`config.mk`:
```
export PLATFORM = ihp-sg13g2
export DESIGN_NAME = button_led_mode_ctrl
export DESIGN_NICKNAME = d
export VERILOG_FILES = /design/src/rtl/button_led_mode_ctrl.sv
export SDC_FILE = /design/constraint.sdc
export NUM_CORES = 1
export LEC_CHECK = 0
export BUFFER_PORTS_ARGS = -buffer_cell sg13g2_buf_2
export CAP_MARGIN = 10
export CORE_ASPECT_RATIO = 1.25
export CORE_MARGIN = 22
export CORE_UTILIZATION = 45
export DETAILED_ROUTE_END_ITERATION = 10
export RECOVER_POWER = 25
export SYNTH_ARGS = -nofsm -noshare
export SYNTH_HDL_FRONTEND = slang
export SYNTH_SLANG_ARGS = --single-unit
```
`constraint.sdc`:
```
create_clock -name clk -period 2.4 [get_ports clk]
set_clock_uncertainty 0.2 [all_clocks]
set_input_delay 0.36 -clock clk [delete_from_list [all_inputs] [get_ports clk]]
set_output_delay 0.36 -clock clk [all_outputs]
set_load 0.05 [all_outputs]
```
`src/rtl/button_led_mode_ctrl.sv`:
```
// button_led_mode_ctrl: debounce a raw push button, classify presses as short/long, and step the LED through OFF/ON/SLOW/FAST.
//
// Ports:
//   clk          system clock, the only clock in the block
//   rst          synchronous reset, active-high
//   push_button  raw button, active-high, asynchronous and bouncing
//   led          LED drive, active-high, registered
//   mode         current mode: 0=OFF, 1=ON, 2=SLOW, 3=FAST
//   press_pulse  one-cycle strobe on each debounced rising edge
//
// All four parameters must be >= 2.
module button_led_mode_ctrl #(
    parameter int DEBOUNCE_CYCLES = 100000,
    parameter int LONG_CYCLES     = 10000000,
    parameter int SLOW_HALF       = 5000000,
    parameter int FAST_HALF       = 1000000
) (
    input  logic       clk,
    input  logic       rst,
    input  logic       push_button,
    output logic       led,
    output logic [1:0] mode,
    output logic       press_pulse
);
    localparam int DW   = $clog2(DEBOUNCE_CYCLES);
    localparam int HW   = $clog2(LONG_CYCLES + 1);
    localparam int BMAX = SLOW_HALF > FAST_HALF ? SLOW_HALF : FAST_HALF;
    localparam int BW   = $clog2(BMAX);

    typedef enum logic [1:0] {M_OFF = 2'd0, M_ON = 2'd1, M_SLOW = 2'd2, M_FAST = 2'd3} mode_e;

    logic          s1_q, s2_q, db_q, db_prev_q, press_q, led_q, phase_q, long_fired_q;
    logic [DW-1:0] dcnt_q;
    logic [HW-1:0] hcnt_q;
    logic [BW-1:0] bcnt_q;
    mode_e         mode_q, mode_d;
    logic          rise, fall, long_hit, blinking;
    logic [1:0]    mode_inc;
    logic [BW-1:0] half_m1;

    always_comb begin
        rise     = db_q & ~db_prev_q;
        fall     = ~db_q & db_prev_q;
        // The hold counter is cleared by fall, so a long event can never coincide with a fall.
        long_hit = db_q & ~long_fired_q & (hcnt_q == HW'(LONG_CYCLES - 1));
        mode_inc = mode_q + 2'd1;
        mode_d   = long_hit ? M_OFF : (fall & ~long_fired_q) ? mode_e'(mode_inc) : mode_q;
        blinking = (mode_q == M_SLOW) || (mode_q == M_FAST);
        half_m1  = (mode_q == M_FAST) ? BW'(FAST_HALF - 1) : BW'(SLOW_HALF - 1);
    end

    always_ff @(posedge clk) begin
        if (rst) begin
            s1_q         <= 1'b0;
            s2_q         <= 1'b0;
            db_q         <= 1'b0;
            db_prev_q    <= 1'b0;
            dcnt_q       <= '0;
            hcnt_q       <= '0;
            bcnt_q       <= '0;
            long_fired_q <= 1'b0;
            mode_q       <= M_OFF;
            phase_q      <= 1'b1;
            led_q        <= 1'b0;
            press_q      <= 1'b0;
        end else begin
            s1_q <= push_button;
            s2_q <= s1_q;
            // Any return to the debounced level restarts the qualification window.
            if (s2_q == db_q) begin
                dcnt_q <= '0;
            end else if (dcnt_q == DW'(DEBOUNCE_CYCLES - 1)) begin
                db_q   <= s2_q;
                dcnt_q <= '0;
            end else begin
                dcnt_q <= dcnt_q + 1'b1;
            end
            db_prev_q <= db_q;
            press_q   <= rise;
            if (fall) begin
                hcnt_q       <= '0;
                long_fired_q <= 1'b0;
            end else begin
                if (db_q && hcnt_q != HW'(LONG_CYCLES))
                    hcnt_q <= hcnt_q + 1'b1;
                if (long_hit)
                    long_fired_q <= 1'b1;
            end
            mode_q <= mode_d;
            // A mode change restarts the blink so a new blink mode always opens with a full high half.
            if (mode_d != mode_q) begin
                bcnt_q  <= '0;
                phase_q <= 1'b1;
            end else if (!blinking) begin
                bcnt_q <= '0;
            end else if (bcnt_q == half_m1) begin
                bcnt_q  <= '0;
                phase_q <= ~phase_q;
            end else begin
                bcnt_q <= bcnt_q + 1'b1;
            end
            led_q <= (mode_q == M_OFF) ? 1'b0 : (mode_q == M_ON) ? 1'b1 : phase_q;
        end
    end

    assign led         = led_q;
    assign mode        = mode_q;
    assign press_pulse = press_q;
endmodule

```
## After elaboration in Yosys (flattened, before gate mapping)

Index checks and enable logic that the tools add are counted.

- Memories: 0
- Input bits: 3
- Flip-flop bits (word level): 74
- Latch bits: 0
- Output and inout bits: 4
- Memory bits (read-only): 0
- RAM bits: 0
- Word-level logic and storage cells: 50

- Equality and inequality tests: 9
- Multiplexer cells: 4
- Reductions and logical operators: 10
- Multiply operators: 0
- Divide/modulo/power cells: 0
- Shift operators: 0
- Order comparisons: 0
- Add/sub/neg operators: 4
- Bitwise logic cells: 11

Operators with widths:

| operator | count |
|---|---|
| $add A24 B1 Y24 const B | 1 |
| $eq A24 B24 Y1 const B | 1 |
| $ne A24 B24 Y1 const B | 1 |
| $add A23 B1 Y23 const B | 1 |
| $eq A23 B23 Y1 | 1 |
| $mux W23 | 1 |
| $add A17 B1 Y17 const B | 1 |
| $eq A17 B17 Y1 const B | 1 |
| $not A1 Y1 | 6 |
| $reduce_or A2 Y1 | 3 |
| $and A1 B1 Y1 | 5 |
| $eq A2 B2 Y1 const B | 2 |
| $mux W2 | 2 |
| $reduce_and A2 Y1 | 2 |
| $reduce_or A4 Y1 | 1 |
| $reduce_or A3 Y1 | 1 |
| $add A2 B1 Y2 const B | 1 |
| $eq A2 B1 Y1 const B | 1 |
| $logic_not A2 Y1 | 1 |
| $ne A2 B2 Y1 | 1 |
| $eq A1 B1 Y1 | 1 |
| $logic_and A1 B1 Y1 | 1 |
| $logic_or A1 B1 Y1 | 1 |
| $mux W1 | 1 |

## Longest topological paths before layout

- Word-level depth: 7
- Mapped depth: 9
- Gate-level depth less buffers: 6

## Least setup slack after synthesis

Ideal clock, no wire load.

- Path type: reg-to-reg
- Start point: register db_q
- End point: register hcnt_q[23]
- Data required time: 2.079 ns
- Setup time: 0.121 ns
- Data arrival time: 1.212 ns
- Path slack: 0.867 ns
- Cell stages (with the launch flop): 9
- Path through: dfrbpq_1 -> buf_8 -> nand4_1 -> or4_1 -> buf_4 -> nor4_2 -> nand3_1 -> xor2_1 -> nor2_1

- Longest elaborated chain between the ends: 3
- Elaborated cells on any way between the ends: 4
- Those cells by class: bitwise: 2; reduce/logical: 2

Ends and longest elaborated chain:

| what | line | RTL |
|---|---|---|
| from (decl) | 32 | `logic s1_q, s2_q, db_q, db_prev_q, press_q, led_q, phase_q, long_fired_q;` |
| from (signal assigned) | 73 | `db_q <= s2_q;` |
| $not A1 Y1 | 43 | `fall = ~db_q & db_prev_q;` |
| $and A1 B1 Y1 | 43 |  |
| $reduce_or A2 Y1 (no line) | n/a |  |
| to (signal assigned) | 85 | `hcnt_q <= hcnt_q + 1'b1;` |
| to (decl) | 34 | `logic [HW-1:0] hcnt_q;` |

Several ways; a longest one is shown, not always the timed one.
A chain may end at the register's enable or synchronous reset.

## Final worst setup path

- Start point: register hcnt_q[1]
- End point: register bcnt_q[12]

- Longest elaborated chain between the ends: 5

Ends and longest elaborated chain:

| what | line | RTL |
|---|---|---|
| $eq A24 B24 Y1 | 45 | `long_hit = db_q & ~long_fired_q & (hcnt_q == HW'(LONG_CYCLES - 1));` |
| $and A1 B1 Y1 | 45 |  |
| $mux W2 | 47 | `mode_d = long_hit ? M_OFF : (fall & ~long_fired_q) ? mode_e'(mode_inc) : mode_q;` |
| $ne A2 B2 Y1 | 91 | `if (mode_d != mode_q) begin` |
| $reduce_or A4 Y1 (no line) | n/a |  |
| to (signal assigned) | 100 | `bcnt_q <= bcnt_q + 1'b1;` |
| to (decl) | 35 | `logic [BW-1:0] bcnt_q;` |

Every way passes these cells.

==> flow_summary.yaml <==
sta:
  drv_fanout: 1
  tightestPinTransition_ps: 331
  finalCriticalPeriod_ps: 1740
  rsz0062_at_grt: "false"
  max_slew_margin: 0.868
  hold_violations: 0
  slew_viol_final: 0
  fmax_mhz: 576
  min_period_over_period: 0.723
  setup_viol: 0
  fin_setup_tns_ps: 0
  timing.hold.ws_ps: 52.4
critical_path:
  rr_endpoint: "bcnt_q[12]"
  crit_fanout: 8
  critPathKind: "register to register"
  regToRegSetupSlack_ps: 660
  startpoint_type: "register"
  endpoint_kind: "register"
  critPathArrivalTime_ps: 1740
  reg2reg_from: "hcnt_q[1]"
  r2r_cells: 7
  required_ps: 2410
clock_network:
  cts.clk_slew.worst_paths_ps: 30
  clock_sinks: 74
  numCtsBuffers: 17
  cts_resized: 0
  clock_latency_ps: 330
  cts_tree: "built"
  max-clock-path-buffers: 2
  htree_levels: 4
  root_buffer: "buf_4"
route:
  post_drt_wl_per_cell_um: 17.4
  vias_per_cell: 5.16
  vias: 2408
  drc: 0
  drt_iter0_drc: 104
  antenna_left: 0
  finalWirelength_um: 8110
  firstDrtPassIters: 4
finish:
  layout.nets: 466
  multiInputGateArea_um2: 2680
  antennaDiodeCount: 0
  drive_above_1_share: 0.0471
  regArea_um2: 3630
  utilization: 0.530
  mostFrequentLayoutCells: "nor2_1 (83), dfrbpq_1 (74), tiehi (74), xnor2_1 (35), xor2_1 (29)"
  mostFrequentLayoutCell: "nor2_1"
  final_area_um2: 7500
  fillers: 818
  area_growth_pct: 15.5
logic_synthesis:
  synth.distinct_cells: 26
  yosysTopAreaCell: "dfrbpq_1"
  yosysSeqAreaShare: 0.559
  synth_top_area_frac: 0.559
  synth_area_per_cell_um2: 17.9
  ys_ff_latch: 74
  synth_cells: 362
  yosysWarnings: 1
  synthesis.area_um2: 6490
  synthTopCellsByArea: "dfrbpq_1 (56%), nor2_1 (9.3%), xnor2_1 (7.8%)"
hold_path:
  min_to: "press_pulse"
  worstHoldPathCells: 1
  hold_path_class: "register to register"
  min_from: "db_prev_q"
floorplan:
  die_h_um: 178
  rows: 35
  die_w_um: 151
  nWellTaps: 0
  start_util: 0.458
  die_area_um2: 27000
  coreArea_um2: 14200
  ios: 7
global_routing:
  grt_pass1_vias: 2497
  grt_max_degree: 17
  grtUsageTotal: 0.0453
  antenna_found_initial: 0
  overflow: 0
  grt_pass1_wl_um: 14300
pwr:
  power.leakage_nw: 437
  powerDensity_nw_per_um2: 338
  p_total_w: 0.00254
  peakVddDrop_uv: 4180
run:
  cap_violations: 0
outcome:
  violations: "max-fanout violations"
  status: "complete, but fails checks"
place:
  dp_hpwl_um: 6060
  port_buffers: 6
  place_area_um2: 7050
  gp_congestion: 0.476
how the worst max path moves through the flow:
stage	startpoint	endpoint	slack, ps	cells past startpoint
final	hcnt_q[1]	bcnt_q[12]	660	7
after floorplan	db_q	hcnt_q[23]	870	8
after global placement	hcnt_q[1]	bcnt_q[20]	660	7
after global routing	dcnt_q[0]	dcnt_q[0]	430	6
after detailed placement	hcnt_q[1]	bcnt_q[17]	650	7
after CTS	hcnt_q[1]	bcnt_q[17]	640	7
metal layers:
layer | part of all wire | vias up | wire [µm] | track usage
Metal1 | - | 1378 | - | -
Metal5 | 0 | - | 0 | 0
Metal4 | 0.018 | 0 | 149 | 0
Metal2 | 0.59 | 996 | 4760 | 0.126
Metal3 | 0.40 | 34 | 3200 | 0.0643
cell families after synthesis:
logic type             Yosys count  synth area share
buffers and inverters           24            0.0277
flip-flops                      74             0.559
multiplexers                     2           0.00559
AO/OA/AOI/OAI                    4           0.00559
other                            1           0.00112
XOR/XNOR                        64             0.143
AND/OR/NAND/NOR                193             0.258
cell type report:
class | instances | area share
Inverter | 14 | 0.0102
Timing Repair Buffer | 19 | 0.0211
Sequential cell | 74 | 0.483
Clock buffer | 17 | 0.0523
Multi-Input combinational cell | 263 | 0.357
Clock inverter | 6 | 0.00436
Tie cell | 74 | 0.0716
synth_stat cells, drive strengths merged:
| library cell | number |
|---|---|
| a21oi | 4 |
| and2 | 5 |
| and3 | 2 |
| buf | 10 |
| dfrbpq | 74 |
| inv | 14 |
| mux2 | 2 |
| nand2 | 24 |
| nand2b | 7 |
| nand3 | 14 |
| nand3b | 2 |
| nand4 | 19 |
| nor2 | 83 |
| nor2b | 9 |
| nor3 | 12 |
| nor4 | 10 |
| or2 | 3 |
| or4 | 3 |
| tiehi | 1 |
| xnor2 | 35 |
| xor2 | 29 |
power breakdown:
group	total (W)	switching, W	internal (W)
clock	0.000832	0.000322	0.000509
combinational	0.0000303	0.0000222	0.00000809
sequential	0.00167	0.00000181	0.00167
flip-flops by register name (all words and copies together), names as in the netlist:
signal / cells
db_q: 1
led: 1
phase_q: 1
s2_q: 1
mode: 2
db_prev_q: 1
hcnt_q: 24
press_pulse: 1
long_fired_q: 1
dcnt_q: 17
s1_q: 1
bcnt_q: 23
critical path: stages, from the launching register on:
cell,delay [ps]
dfrbpq_1,220
nand4_1,290
or4_1,270
nor3_2,170
nor2_1,70
nand4_1,130
buf_1,200
nor2_1,70
stage by stage:
| stage | instances | setup WS (ps) |
|---|---|---|
| floorplan | 435 | 867 |
| global placement | 442 | 665 |
| detailed placement | 442 | 651 |
| CTS | 467 | 643 |
| global route | 467 | 429 |
| finish | 467 | 665 |
what timing repair did:
action | in CTS | in global routing
hold buffers | 2 | 0
hold endpoints to repair | 2 | 0
setup buffers | 0 | 0
No activity file was read; power rests on OpenSTA's default activity.
